`src/rtl/serializador.sv`:
```
// Parallel-to-serial byte transmitter: pops a byte from the source queue and shifts it out MSB first.
// Optional even-parity bit appended after bit 0 when SERIALIZADOR_PARITY_EN is defined.
module serializador #(
    parameter int GAP = 1
) (
    input  logic       clk_100KHz,
    input  logic       reset,
    input  logic [7:0] data_in,
    input  logic       valid_in,
    input  logic       hold_in,
    output logic       dequeue_out,
    output logic       data_out,
    output logic       write_out,
    output logic       status_out
);

    localparam logic [1:0] ST_IDLE  = 2'd0;
    localparam logic [1:0] ST_SHIFT = 2'd1;
    localparam logic [1:0] ST_GAP   = 2'd2;

`ifdef SERIALIZADOR_PARITY_EN
    localparam logic [3:0] LAST_BIT = 4'd8;
`else
    localparam logic [3:0] LAST_BIT = 4'd7;
`endif

    // The GAP state absorbs GAP-1 cycles; the IDLE cycle before the next accept supplies the last one.
    localparam logic [3:0] GAP_LOAD = 4'(GAP - 1);
    localparam logic       GAP_LONG = (GAP > 1);

    function automatic logic even_parity(input logic [7:0] d);
        return ^d;
    endfunction

    logic [1:0] state_r,  state_s;
    logic [7:0] shreg_r,  shreg_s;
    logic [3:0] bitcnt_r, bitcnt_s;
    logic [3:0] gapcnt_r, gapcnt_s;
    logic       parity_r, parity_s;
    logic       dequeue_s;
    logic       data_s;
    logic       write_s;
    logic       status_s;

    // Next-state and next-output computation for the transmit sequencer.
    always_comb begin
        state_s   = state_r;
        shreg_s   = shreg_r;
        bitcnt_s  = bitcnt_r;
        gapcnt_s  = gapcnt_r;
        parity_s  = parity_r;
        dequeue_s = 1'b0;
        data_s    = data_out;
        write_s   = write_out;
        status_s  = status_out;
        case (state_r)
            ST_IDLE: begin
                if (valid_in && !hold_in) begin
                    state_s   = ST_SHIFT;
                    shreg_s   = data_in;
                    parity_s  = even_parity(data_in);
                    bitcnt_s  = 4'd0;
                    data_s    = data_in[7];
                    write_s   = 1'b1;
                    status_s  = 1'b1;
                    dequeue_s = 1'b1;
                end else begin
                    data_s    = 1'b0;
                    write_s   = 1'b0;
                    status_s  = 1'b0;
                end
            end
            ST_SHIFT: begin
                if (bitcnt_r == LAST_BIT) begin
                    data_s   = 1'b0;
                    write_s  = 1'b0;
                    bitcnt_s = 4'd0;
                    shreg_s  = 8'h00;
                    if (GAP_LONG) begin
                        state_s  = ST_GAP;
                        gapcnt_s = GAP_LOAD;
                        status_s = 1'b1;
                    end else begin
                        state_s  = ST_IDLE;
                        status_s = 1'b0;
                    end
                end else if (bitcnt_r == 4'd7) begin
                    // Only reachable when the parity bit is enabled.
                    data_s   = parity_r;
                    bitcnt_s = bitcnt_r + 4'd1;
                end else begin
                    data_s   = shreg_r[6];
                    shreg_s  = {shreg_r[6:0], 1'b0};
                    bitcnt_s = bitcnt_r + 4'd1;
                end
            end
            ST_GAP: begin
                if (gapcnt_r <= 4'd1) begin
                    state_s  = ST_IDLE;
                    gapcnt_s = 4'd0;
                    status_s = 1'b0;
                end else begin
                    gapcnt_s = gapcnt_r - 4'd1;
                    status_s = 1'b1;
                end
            end
            default: begin
                state_s  = ST_IDLE;
                shreg_s  = 8'h00;
                bitcnt_s = 4'd0;
                gapcnt_s = 4'd0;
                parity_s = 1'b0;
                data_s   = 1'b0;
                write_s  = 1'b0;
                status_s = 1'b0;
            end
        endcase
    end

    // State and registered-output update; reset aborts any byte in flight.
    always_ff @(posedge clk_100KHz or negedge reset) begin
        if (!reset) begin
            state_r     <= ST_IDLE;
            shreg_r     <= 8'h00;
            bitcnt_r    <= 4'd0;
            gapcnt_r    <= 4'd0;
            parity_r    <= 1'b0;
            dequeue_out <= 1'b0;
            data_out    <= 1'b0;
            write_out   <= 1'b0;
            status_out  <= 1'b0;
        end else begin
            state_r     <= state_s;
            shreg_r     <= shreg_s;
            bitcnt_r    <= bitcnt_s;
            gapcnt_r    <= gapcnt_s;
            parity_r    <= parity_s;
            dequeue_out <= dequeue_s;
            data_out    <= data_s;
            write_out   <= write_s;
            status_out  <= status_s;
        end
    end

endmodule
```
`config.mk`:
```
export PLATFORM = ihp-sg13g2
export DESIGN_NAME = serializador
export DESIGN_NICKNAME = d
export VERILOG_FILES = /design/src/rtl/serializador.sv
export SDC_FILE = /design/constraint.sdc
export NUM_CORES = 1
export LEC_CHECK = 0
export ABC_CLOCK_PERIOD_IN_PS = 800
export BUFFER_PORTS_ARGS = -buffer_cell sg13g2_buf_2
export CORE_AREA = 18 18 81 84
export DETAILED_ROUTE_END_ITERATION = 10
export DIE_AREA = 0 0 99 102
export PLACE_DENSITY = 0.54
export SYNTH_ARGS = -nofsm -noshare
export SYNTH_HDL_FRONTEND = slang
export SYNTH_SLANG_ARGS = --single-unit
export TNS_END_PERCENT = 30
```
`constraint.sdc`:
```
create_clock -name clk_100KHz -period 0.8 [get_ports clk_100KHz]
set_input_delay 0.08 -clock clk_100KHz [delete_from_list [all_inputs] [get_ports clk_100KHz]]
set_output_delay 0.08 -clock clk_100KHz [all_outputs]
set_load 0.01 [all_outputs]
```
### Word-level counts from Yosys, hierarchy flattened

Cells that the tools add are included.

* flip-flop bits (word level): 21
* output and inout bits: 4

* add/subtract/negate cells: 2
* $lt $le $gt $ge: 1
* equal/unequal tests: 6
* muxes and demuxes: 21
* bitwise gates (word level): 1
* reductions and logical operators: 7

Operators with widths (number)
* $pmux 7 s3: 1
* $mux 7: 2
* $mux 4: 3
* $pmux 4 s3: 1
* $pmux 1 s3: 3
* $pmux 4 s2: 1
* $mux 1: 6
* $mux 2: 3
* $ne 2x2->1 const B: 3
* $pmux 2 s3: 1
* $add 4x1->4 const B: 1
* $eq 4x3->1 const B: 1
* $le 4x1->1 const B: 1
* $reduce_and 2->1: 2
* $sub 4x1->4 const B: 1
* $reduce_and 3->1: 1
* $eq 2x1->1 const B: 1
* $eq 2x2->1 const B: 1
* $logic_not 2->1: 1
* $reduce_or 2->1: 1
* $logic_and 1x1->1: 1
* $logic_not 1->1: 1
* $not 1->1: 1

### Depth between registers and ports, before layout

Gate-level depths: netlist (run 1).

* depth in word-level cells: 4
* depth in mapped cells: 4
* gate-level depth less buffers: 3

### Least setup slack after synthesis (run 1)

Ideal clock, no wire load.

* kind: register to register
* start: register bitcnt_r[0]
* end: register data_out
* data arrival time: 0.606 ns
* path slack: 0.075 ns
* stages on the path, launching flop included: 5
* path buffers: 1
* path through: dfrbpq_1 -> and2_1 -> buf_2 -> a21oi_1 -> a21o_1

* longest elaborated chain between the ends: 3

Ends and longest elaborated chain
* start, declared: RTL line 37 `logic [3:0] bitcnt_r, bitcnt_s;`
* start signal, assigned: RTL line 135 `bitcnt_r <= bitcnt_s;`
* $eq 4x3->1: RTL line 74, 87
* $mux 1: RTL line 74 `if (bitcnt_r == LAST_BIT) begin`
* $pmux 1 s3: RTL line 56 `case (state_r)`
* named net data_s: RTL line 41 `logic data_s;`
* end signal, assigned: RTL line 139 `data_out <= data_s;`
* end, declared: RTL line 12 `output logic data_out,`

The timed path passes the listed nets, and every way through them passes these cells.
A chain may end at the register's enable or synchronous reset.

### Worst setup path after layout (run 1)

* start: register bitcnt_r[2]
* end: register shreg_r[6]

* longest elaborated chain between the ends: 3

Ends and longest elaborated chain
* $eq 4x3->1: RTL line 74, 87
* $mux 7: RTL line 74
* $pmux 7 s3: RTL line 56
* end signal, assigned: RTL line 134 `shreg_r <= shreg_s;`
* end, declared: RTL line 36 `logic [7:0] shreg_r, shreg_s;`

Every way passes these cells.

==> summary.md, run 1 <==
| Metric | Value |
|---|---|
| Status | `completed` |
| Buffers & Inverters on Critical Path | `1` |
| Worst Hold Depth | `3` |
| Total wire length | `2240 um` |
| Number of global-route vias before repair | `~600` |
| Core Area | `approximately 0.004 mm^2` |
| Design Power | `2460 uW` |
| DRC Markers | `0` |
| Multi-input gate area | `533 um^2` |
| Total Nets Final | `between 100 and 150` |
| Synth Warn # | `1` |
| Yosys reg bits | `15` |
| Min-delay src | `data_in[0]` |
| Worst Path Required | `around 860 ps` |
| CTS tree | `done` |
| Setup CP Type | `flop to flop` |
| Startpoint Class | `flop` |
| WHS | `about 66 ps` |
| Max-fanout violation count | `0` |
| Mapped Area | `0.00131 mm^2` |
| Setup TNS | `0 ps` |
| Worst-margin pin slew | `about 200 ps` |
| First-pass GRT wire length | `roughly 3700 um` |
| Gpl congestion | `between 0.4 and 0.5` |
| Leak Pwr | `between 0.15 and 0.2 uW` |
| Area fraction of the dominant cell type after synthesis | `between 50% and 60%` |
| Ports | `16` |
| Netlist cell types | `19` |
| Crit-path max cell delay | `roughly 190 ps` |
| RR Startpoint | `bitcnt_r[2]` |
| Clock sinks | `15` |
| Post-Syn Nets | `slightly above 80` |
| Clk pin slew, worst setup/hold paths | `50 ps` |
| Stages on the worst setup path | `4` |
| DR pass1 iterations | `4` |
| Critical Path End Type | `flop` |
| Most frequent cells in the layout | `buf_2, dfrbpq_1, nand2_1` |
| CP arrival | `~780 ps` |
| # rows | `17` |
| Period Utilization, post-route | `90.5%` |
| Mean Syn Cell Area | `18.7 um^2` |
| Clock Path Buffers | `2` |
| Initial antenna violation count | `0` |
| Crit-path leading delay family | `flip-flops` |
| Worst-Skew Late Latency | `~180 ps` |
| Seq/Total Area, Yosys | `a little under three fifths` |
| Die width | `approximately 100 um` |
| Cell taking the most area after synthesis | `dfrbpq_1` |
| Max-Cap Viols | `0` |
| Non-Filler Instances | `96` |
| Area Overhead vs Synth | `18.8%` |
| DIE AREA | `around 0.01 mm^2` |
| Crit-path max FO | `5` |
| Starting density of the core | `around 33%` |
| Global Route Usage Sum | `approximately 3.6%` |
| Maximum clock rate | `approximately 1.4 GHz` |
| Gate Count Post-Synth | `70` |
| HP Class | `input pin to flop` |
| Worst Skew | `6.39 ps` |
| DP Wirelength | `1710 um` |
| Largest net degree at the start of global routing | `9` |
| Number of CTS-inserted buffers | `5` |
| Via density | `approximately 5.7` |
| Vias | `approximately 550` |
| RSZ-0062 raised after global routing | `false` |
| Final setup vio count | `0` |
| PortBufs | `15` |
| Cell Area, Placed | `roughly 0.0015 mm^2` |
| CP max-delay cell | `dfrbpq_1` |
| Fillers | `roughly 270` |
| Fin area | `about 0.0016 mm^2` |
| Die height | `102 um` |
| Hold violation count in the final report | `0` |
| R2R cell count | `4` |
| Sequence of cells on the critical path | `nor2b_2 -> buf_8 -> a21oi_1 -> a21o_1` |
| Power Density | `between 1500 and 2000 mW/mm^2` |
| IR drop worst, VDD | `around 4.2 mV` |
| Routed Antenna Nets | `0` |
| Minimum clock period | `approximately 720 ps` |
| TAP cells | `0` |
| Commonest non-fill, non-tap cell in the layout | `buf_2` |
| Worst setup path startpoint | `bitcnt_r[2]` |
| Clock root cell | `buf_2` |
| Setup Buffers After CTS | `0` |
| Synth area leaders | `dfrbpq_1, mux2_1, a21o_1` |
| Register area | `between 700 and 800 um^2` |
| Antenna diodes | `0` |
| GRT overflow | `0` |
| Htree depth | `2` |
| Slew HR | `between 90 and 100%` |
| DR WL/cell | `23.3 um` |
| Slew Viols, Final | `0` |
| 1st-iter DRT viols | `between 50 and 60` |
| Fraction of layout cells with a size suffix above 1 | `approximately 28%` |
| Cells after DPL | `90` |
## cell type report
class                   count  share of cell area (%)
clock inverters             1                   0.350
multi-input cells          49                    34.3
inverters                   2                   0.699
repair buffers             24                    14.6
clock buffers               5                    2.91
flip-flops and latches     15                    47.2
## tightest hold or removal path: stages
cell and delay [ps]:
buf_2 60, nand2_1 30, a21oi_1 50
## synthesized netlist by cell type, drive strengths merged
library cell and instances:
o21ai 4, nand2 9, and3 1, and2 1, xnor2 1, dfrbpq 15, mux2 6, nand3 3
buf 4, inv 2, nor2 2, a21oi 8, a21o 8, or2 1, nand2b 2, nand4 1
nor2b 2
## what timing repair did
item	4_1_cts	5_1_grt
gates resized for setup	0	2
setup endpoints to repair	0	4
hold buffers	0	0
hold endpoints to repair	0	0
## metrics by stage
stage	utilization [%]	worst slack, ps
floorplan	-	75.0
CTS	38.7	37.0
finish	38.8	76.3
global route	38.8	17.6
global placement	37.5	10.4
detailed placement	37.5	-12.4
## per-layer routing
metal | up-vias | GRT usage, % | wire length [um]
Metal1 | 304 | - | -
Metal2 | 235 | 9.03 | 1170
Metal3 | 10 | 5.61 | 1030
Metal4 | 0 | 0 | 33
Metal5 | - | 0 | 0
## flip-flops by register name, summed over array words and instances (netlist names)
signal and cells:
dequeue_out 1, bitcnt_r 4, data_out 1, status_out 1, shreg_r 7, state_r 1
## path summary, 6_finish.rpt
path	endpoint	slack [ps]
max	shreg_r[6]	80
min	shreg_r[0]	70
max reg2reg	shreg_r[6]	80
min reg2reg	bitcnt_r[3]	290
max in group asynchronous	status_out	470
min in group asynchronous	shreg_r[5]	160
## cell families (layout without fill, tap and decap cells)
logic type	Yosys count	after routing	share of synthesized area, %
AND/OR/NAND/NOR	22	22	15.1
multiplexers	6	6	8.31
buffers and inverters	6	32	3.32
XOR/XNOR	1	1	1.11
flip-flops	15	15	56.1
AO/OA/AOI/OAI	20	20	16.1
## power by group
group | switching [uW] | internal [uW]
combinational | 359 | 362
sequential | 72.6 | 1370
clock | 163 | 127
Power figures use the tool's default switching activity.
==> inputs of run 2 (changes only) <==
--- a/config.mk
+++ b/config.mk
@@ -5,12 +5,13 @@
 export SDC_FILE = /design/constraint.sdc
 export NUM_CORES = 1
 export LEC_CHECK = 0
-export ABC_CLOCK_PERIOD_IN_PS = 800
+export ABC_AREA = 1
+export ABC_CLOCK_PERIOD_IN_PS = 900
 export BUFFER_PORTS_ARGS = -buffer_cell sg13g2_buf_2
 export CORE_AREA = 18 18 81 84
 export DETAILED_ROUTE_END_ITERATION = 10
 export DIE_AREA = 0 0 99 102
-export PLACE_DENSITY = 0.54
+export PLACE_DENSITY = 0.52
 export SYNTH_ARGS = -nofsm -noshare
 export SYNTH_HDL_FRONTEND = slang
 export SYNTH_SLANG_ARGS = --single-unit
==> constraint.sdc (replaced) <==
create_clock -name clk_100KHz -period 0.9 [get_ports clk_100KHz]
set_input_delay 0.09 -clock clk_100KHz [delete_from_list [all_inputs] [get_ports clk_100KHz]]
set_output_delay 0.09 -clock clk_100KHz [all_outputs]
set_load 0.01 [all_outputs]
==> summary.md, run 2 <==
| Metric | Value |
|---|---|
| Status | `completed` |
| Clock root cell | `buf_2` |
| Number of global-route vias before repair | `588 (-1.7%)` |
| Initial antenna violation count | `0 (unchanged)` |
| Mapped Area | `0.00124 mm^2 (-5.4%)` |
| Leak Pwr | `0.164 uW (+3.7%)` |
| Minimum clock period | `800 ps (+76.2 ps)` |
| Metal2 wire length | `1160 um (-0.68%)` |
| Cell taking the most area after synthesis | `dfrbpq_1` |
| Netlist cell types | `15 (-4)` |
| Fraction of layout cells with a size suffix above 1 | `26.5% (-1.6 points)` |
| Global Route Usage Sum | `3.45% (-0.13 points)` |
| Hold violation count in the final report | `0 (unchanged)` |
| Most frequent cells in the layout | `buf_2, nand2_1, dfrbpq_1` |
| RSZ-0062 raised after global routing | `false` |
| Reg with most FFs | `shreg_r` |
| Maximum clock rate | `1.25 GHz (-9.5%)` |
| Routed Antenna Nets | `0 (unchanged)` |
| # rows | `17 (unchanged)` |
| Ports | `16 (unchanged)` |
| Max-Cap Viols | `0 (unchanged)` |
| Synth area leaders | `dfrbpq_1, a21oi_1, nand2_1` |
| CP most frequent cell | `nand2_1` |
| Max-fanout violation count | `0 (unchanged)` |
| Setup TNS | `0 ps (unchanged)` |
| DR pass1 iterations | `4 (unchanged)` |
| Metal4 wire length | `42 um (+27%)` |
| WHS | `43.9 ps (-21.9 ps)` |
| IR drop worst, VDD | `14.2 mV (+240%)` |
| Slew Viols, Final | `0 (unchanged)` |
| Clk pin slew, worst setup/hold paths | `50 ps (about the same)` |
| Vias | `574 (+4.6%)` |
| DP Wirelength | `1650 um (-3.4%)` |
| Mean Syn Cell Area | `16.7 um^2 (-11%)` |
| Worst Skew | `1.38 ps (-5.01 ps)` |
| Worst Path Required | `950 ps (+90 ps)` |
| Cell Area, Placed | `0.00138 mm^2 (-8.1%)` |
| Worst-margin pin slew | `131 ps (-70.3 ps)` |
| Final setup vio count | `0 (unchanged)` |
| Post-Syn Nets | `86 (+4.9%)` |
| Via density | `5.86 (+2.4%)` |
| Commonest cells post-synth | `dfrbpq_1, nand2_1, a21oi_1` |
| 1st-iter DRT viols | `38 (-27%)` |
| Starting density of the core | `30.9% (-1.8 points)` |
| Clock Path Buffers | `2 (unchanged)` |
| Commonest non-fill, non-tap cell in the layout | `buf_2` |
| Fin area | `0.00144 mm^2 (-7.5%)` |
| Total wire length | `2240 um (unchanged)` |
| Largest net degree at the start of global routing | `9 (unchanged)` |
| Total Nets Final | `111 (+1.8%)` |
| Synth Warn # | `1 (unchanged)` |
| Yosys reg bits | `15 (unchanged)` |
| TAP cells | `0 (unchanged)` |
| Synth Flop Type | `dfrbpq_1` |
| Sequence of cells on the critical path | `nand2_1 -> nand3_1 -> buf_4 -> nand2_1 -> a21oi_1` |
| Area fraction of the dominant cell type after synthesis | `59.3% (+3.2 points)` |
| DR WL/cell | `22.8 um (-2.0%)` |
| Die width | `99 um (unchanged)` |
| Regs by FF count | `shreg_r: 7 flops, bitcnt_r: 4 flops` |
| CTS tree | `done` |
| First-pass GRT wire length | `3630 um (-2.3%)` |
| Critical Path End Type | `flop` |
| Htree depth | `2 (unchanged)` |
| Max reg flops | `7 (unchanged)` |
| Period Utilization, post-route | `88.9% (-1.6 points)` |
| Crit-path leading delay family | `flip-flops` |
| Startpoint Class | `flop` |
| PortBufs | `15 (unchanged)` |
| Setup CP Type | `flop to flop` |
| GRT overflow | `0 (unchanged)` |
| Gate Count Post-Synth | `74 (+5.7%)` |
| CP max-delay cell | `dfrbpq_1` |
| HP Class | `input pin to flop` |
| CP arrival | `850 ps (+70 ps)` |
| Seq/Total Area, Yosys | `59.3% (+3.2 points)` |
| Worst-Skew Late Latency | `180 ps (about the same)` |
| Crit-path max FO | `7 (+2)` |
| Clock sinks | `15 (unchanged)` |
| Gpl congestion | `0.470 (+2.5%)` |
| Antenna diodes | `0 (unchanged)` |
| Slew HR | `94.8% (+2.8 points)` |
| Crit-path max cell delay | `250 ps (+60 ps)` |
| CTS Hold Bufs | `0 (unchanged)` |
| Die height | `102 um (unchanged)` |
| DRC Markers | `0 (unchanged)` |
| Core Area | `0.00401 mm^2 (unchanged)` |
| Area Overhead vs Synth | `16.3%` |
| Power Density | `1560 mW/mm^2 (-0.97%)` |
| Metal3 Wirelength | `1030 um (about the same)` |
| Number of CTS-inserted buffers | `5 (unchanged)` |
| Buffers & Inverters on Critical Path | `1 (unchanged)` |
| DIE AREA | `0.0101 mm^2 (unchanged)` |
run 2: cell count changes after synthesis, sizes merged, moves of 2 or more:
cell,before,now
inv,2,9
a21oi,8,15
nand2b,2,0
nand2,9,15
a21o,8,1
nor2,2,7
mux2,6,0
nor2b,2,0
run 2: logic make-up after synthesis:
kind of cell | after synthesis | synth area share (%)
AO/OA/AOI/OAI | 20 | 15.5
AND/OR/NAND/NOR | 27 | 17.1
flip-flops | 15 | 59.3
buffers and inverters | 12 | 8.05
run 2: what timing repair did:
action / 4_1_cts / 5_1_grt
setup buffers: 0 / 1
setup endpoints to repair: 0 / 8
resized for setup: 0 / 1
endpoints found under the hold margin: 0 / 0
run 2: final cells by class:
cell class / count / area, um^2
Clock buffer: 5 / 45.4
Clock inverter: 1 / 5.44
Fill cell: 273 / 2570
Inverter: 9 / 56.2
Multi-Input combinational cell: 47 / 405
Sequential cell: 15 / 735
Timing Repair Buffer: 21 / 194
run 2: worst reg2reg max path, stage delays in order, from the launching register on:
cell      delay [ps]
dfrbpq_1         250
nand2_1          100
nand3_1           80
buf_4            120
nand2_1           50
a21oi_1           80
run 2: path summary, 6_finish.rpt:
| kind | from | endpoint | slack [ps] | depth (start not counted) |
|---|---|---|---|---|
| max | state_r[0] | shreg_r[6] | 100 | 5 |
| min | hold_in | dequeue_out | 40 | 2 |
| max reg2reg | state_r[0] | shreg_r[6] | 100 | 5 |
| min reg2reg | bitcnt_r[3] | bitcnt_r[3] | 290 | 2 |
| max in group asynchronous | reset | data_out | 560 | 2 |
| min in group asynchronous | reset | shreg_r[4] | 160 | 1 |
run 2: power by group:
part	internal (uW)	switching [uW]
combinational	253	356
clock	113	154
sequential	1280	93.4
total	1650	604
run 2: metrics by stage:
stage,setup WS (ps),utilization [%],instances,power [uW]
2_1_floorplan,223,-,74,1820
3_3_place_gp,110,34.4,92,1970
3_5_place_dp,73.1,34.4,92,1970
4_1_cts,56.1,35.7,98,2230
5_1_grt,7.60,35.9,98,2410
6_report,100,35.9,98,2250
run 2: layer usage:
metal	GRT usage [%]	part of all wire [%]
Metal5	0	0
Metal4	0	1.9
Metal3	5.28	46
Metal2	8.89	52
==> inputs of run 3 (changes only) <==
--- a/config.mk
+++ b/config.mk
@@ -5,13 +5,12 @@
 export SDC_FILE = /design/constraint.sdc
 export NUM_CORES = 1
 export LEC_CHECK = 0
-export ABC_AREA = 1
 export ABC_CLOCK_PERIOD_IN_PS = 900
 export BUFFER_PORTS_ARGS = -buffer_cell sg13g2_buf_2
 export CORE_AREA = 18 18 81 84
 export DETAILED_ROUTE_END_ITERATION = 10
 export DIE_AREA = 0 0 99 102
-export PLACE_DENSITY = 0.52
+export PLACE_DENSITY = 0.54
 export SYNTH_ARGS = -nofsm -noshare
 export SYNTH_HDL_FRONTEND = slang
 export SYNTH_SLANG_ARGS = --single-unit
==> summary.md, run 3 (synthesis gave the netlist of run 1 again) <==
| Metric | Value |
|---|---|
| Most frequent cells in the layout | `buf_2, dfrbpq_1, nand2_1` |
| Core Area | `0.00401 mm^2 (unchanged)` |
| Max reg flops | `7 (unchanged)` |
| First-pass GRT wire length | `3710 um (+2.2%)` |
| PortBufs | `15 (unchanged)` |
| DIE AREA | `0.0101 mm^2 (unchanged)` |
| Metal2 Track Usage GR | `9.07% (+0.19 points)` |
| Worst-Skew Late Latency | `180 ps (about the same)` |
| Min-delay src | `data_in[0]` |
| Regs by FF count | `shreg_r: 7 flops, bitcnt_r: 4 flops` |
| Initial antenna violation count | `0 (unchanged)` |
| # rows | `17 (unchanged)` |
| HP Class | `input pin to flop` |
| Power Density | `1400 mW/mm^2 (-11%)` |
| CTS resizes | `0 (unchanged)` |
| Period Utilization, post-route | `87.4% (-1.4 points)` |
| Final setup vio count | `0 (unchanged)` |
| Number of global-route vias before repair | `577 (-1.9%)` |
| DR pass1 iterations | `3 (-1)` |
| R2R cell count | `4 (-1)` |
| Reg with most FFs | `shreg_r` |
| Startpoint Class | `flop` |
| CTS tree | `done` |
| DP Wirelength | `1680 um (+1.8%)` |
| Commonest non-fill, non-tap cell in the layout | `buf_2` |
| TAP cells | `0 (unchanged)` |
| Worst Hold Depth | `3 (+1)` |
| Max-fanout violation count | `0 (unchanged)` |
| Grt peak-use layer | `Metal2` |
| Worst Skew | `3.38 ps (+2.00 ps)` |
| Total wire length | `2180 um (-2.3%)` |
| Reg2reg setup slack | `110 ps (about the same)` |
| Crit-path max FO | `7 (unchanged)` |
| Hold violation count in the final report | `0 (unchanged)` |
| Critical Path End Type | `flop` |
| Starting density of the core | `32.7% (+1.8 points)` |
| CTS Hold Bufs | `0 (unchanged)` |
| Ports | `16 (unchanged)` |
| Antenna diodes | `0 (unchanged)` |
| Clock sinks | `15 (unchanged)` |
| Metal3 usage | `5.76% (+0.48 points)` |
| Number of CTS-inserted buffers | `5 (unchanged)` |
| Fin area | `0.00150 mm^2 (+4.4%)` |
| Fraction of layout cells with a size suffix above 1 | `27.2% (+0.64 points)` |
| Slew Viols, Final | `0 (unchanged)` |
| Worst-margin pin slew | `193 ps (+62.8 ps)` |
| Gpl congestion | `0.460 (-2.2%)` |
| Die height | `102 um (unchanged)` |
| Setup CP Type | `flop to flop` |
| Design Power | `2100 uW (-6.6%)` |
| Setup TNS | `0 ps (unchanged)` |
| Total Nets Final | `105 (-5.4%)` |
| Maximum clock rate | `1.27 GHz (+1.6%)` |
| Die width | `99 um (unchanged)` |
| Metal4 usage | `0% (unchanged)` |
| RSZ-0062 raised after global routing | `false` |
| Clock root cell | `buf_2` |
| CP arrival | `850 ps (about the same)` |
| Clock Path Buffers | `2 (unchanged)` |
| Minimum clock period | `787 ps (-12.9 ps)` |
| Area Overhead vs Synth | `14.8%` |
| Largest net degree at the start of global routing | `9 (unchanged)` |
| Setup Buffers After CTS | `0 (unchanged)` |
| Hold endpoint | `shreg_r[0]` |
| Global Route Usage Sum | `3.63% (+0.18 points)` |
| Cell Area, Placed | `0.00145 mm^2 (+5.3%)` |
| Status | `completed` |
| Worst Path Required | `960 ps (about the same)` |
| RR Startpoint | `state_r[0]` |
| Reg2reg end | `bitcnt_r[2]` |
| DR WL/cell | `23.7 um (+4.1%)` |
| Max-Cap Viols | `0 (unchanged)` |
| IR drop worst, VDD | `6.82 mV (-52%)` |
| Routed Antenna Nets | `0 (unchanged)` |
| Clk pin slew, worst setup/hold paths | `50 ps (about the same)` |
| Htree depth | `2 (unchanged)` |
| Leak Pwr | `0.161 uW (-2.2%)` |
| 1st-iter DRT viols | `26 (-32%)` |
| DRC Markers | `0 (unchanged)` |
| Slew HR | `92.3% (-2.5 points)` |
| Via density | `5.73 (-2.2%)` |
| GRT overflow | `0 (unchanged)` |
| Vias | `527 (-8.2%)` |
-- run 3: layout make-up --
type / count / area [um^2]
clock buffer: 5 / 45.4
clock inverter: 1 / 5.44
fill: 269 / 2510
inverter: 2 / 10.9
multi-input combinational: 49 / 532
sequential: 15 / 735
timing repair buffer: 20 / 176
-- run 3: report_power, final --
part	total [uW]	switching (uW)	internal, uW
logic	549	285	264
registers	1300	77.4	1220
clock network	256	144	113
-- run 3: worst max-delay path by stage --
stage | from | to | slack (ps)
6_report | state_r[0] | bitcnt_r[2] | 110
5_1_grt | bitcnt_r[2] | data_out | 20
4_1_cts | bitcnt_r[2] | status_out | 110
2_1_floorplan | bitcnt_r[0] | data_out | 170
3_5_place_dp | valid_in | shreg_r[2] | 80
3_3_place_gp | valid_in | shreg_r[4] | 100
-- run 3: worst max-delay path, stage by stage, from the launching register on --
cell and delay (ps):
dfrbpq_1 240, buf_1 170, nand3_1 110, nand2b_1 110, o21ai_1 40
-- run 3: through the flow --
stage,utilization (%),hold slack [ps],instances,setup WS (ps)
floorplan,-,187,70,175
global placement,36.2,269,86,96.9
detailed placement,36.2,272,86,76.0
CTS,37.5,71.4,92,108
global route,37.5,67.8,92,22.6
finish,37.5,83.1,92,113
-- run 3: metal layers --
metal / vias to the layer above / share of wire, % / wire length (um)
Metal4: 0 / 0.96 / 21
Metal5: - / 0 / 0
Metal3: 2 / 46 / 997
Metal1: 294 / - / -
Metal2: 231 / 53 / 1170
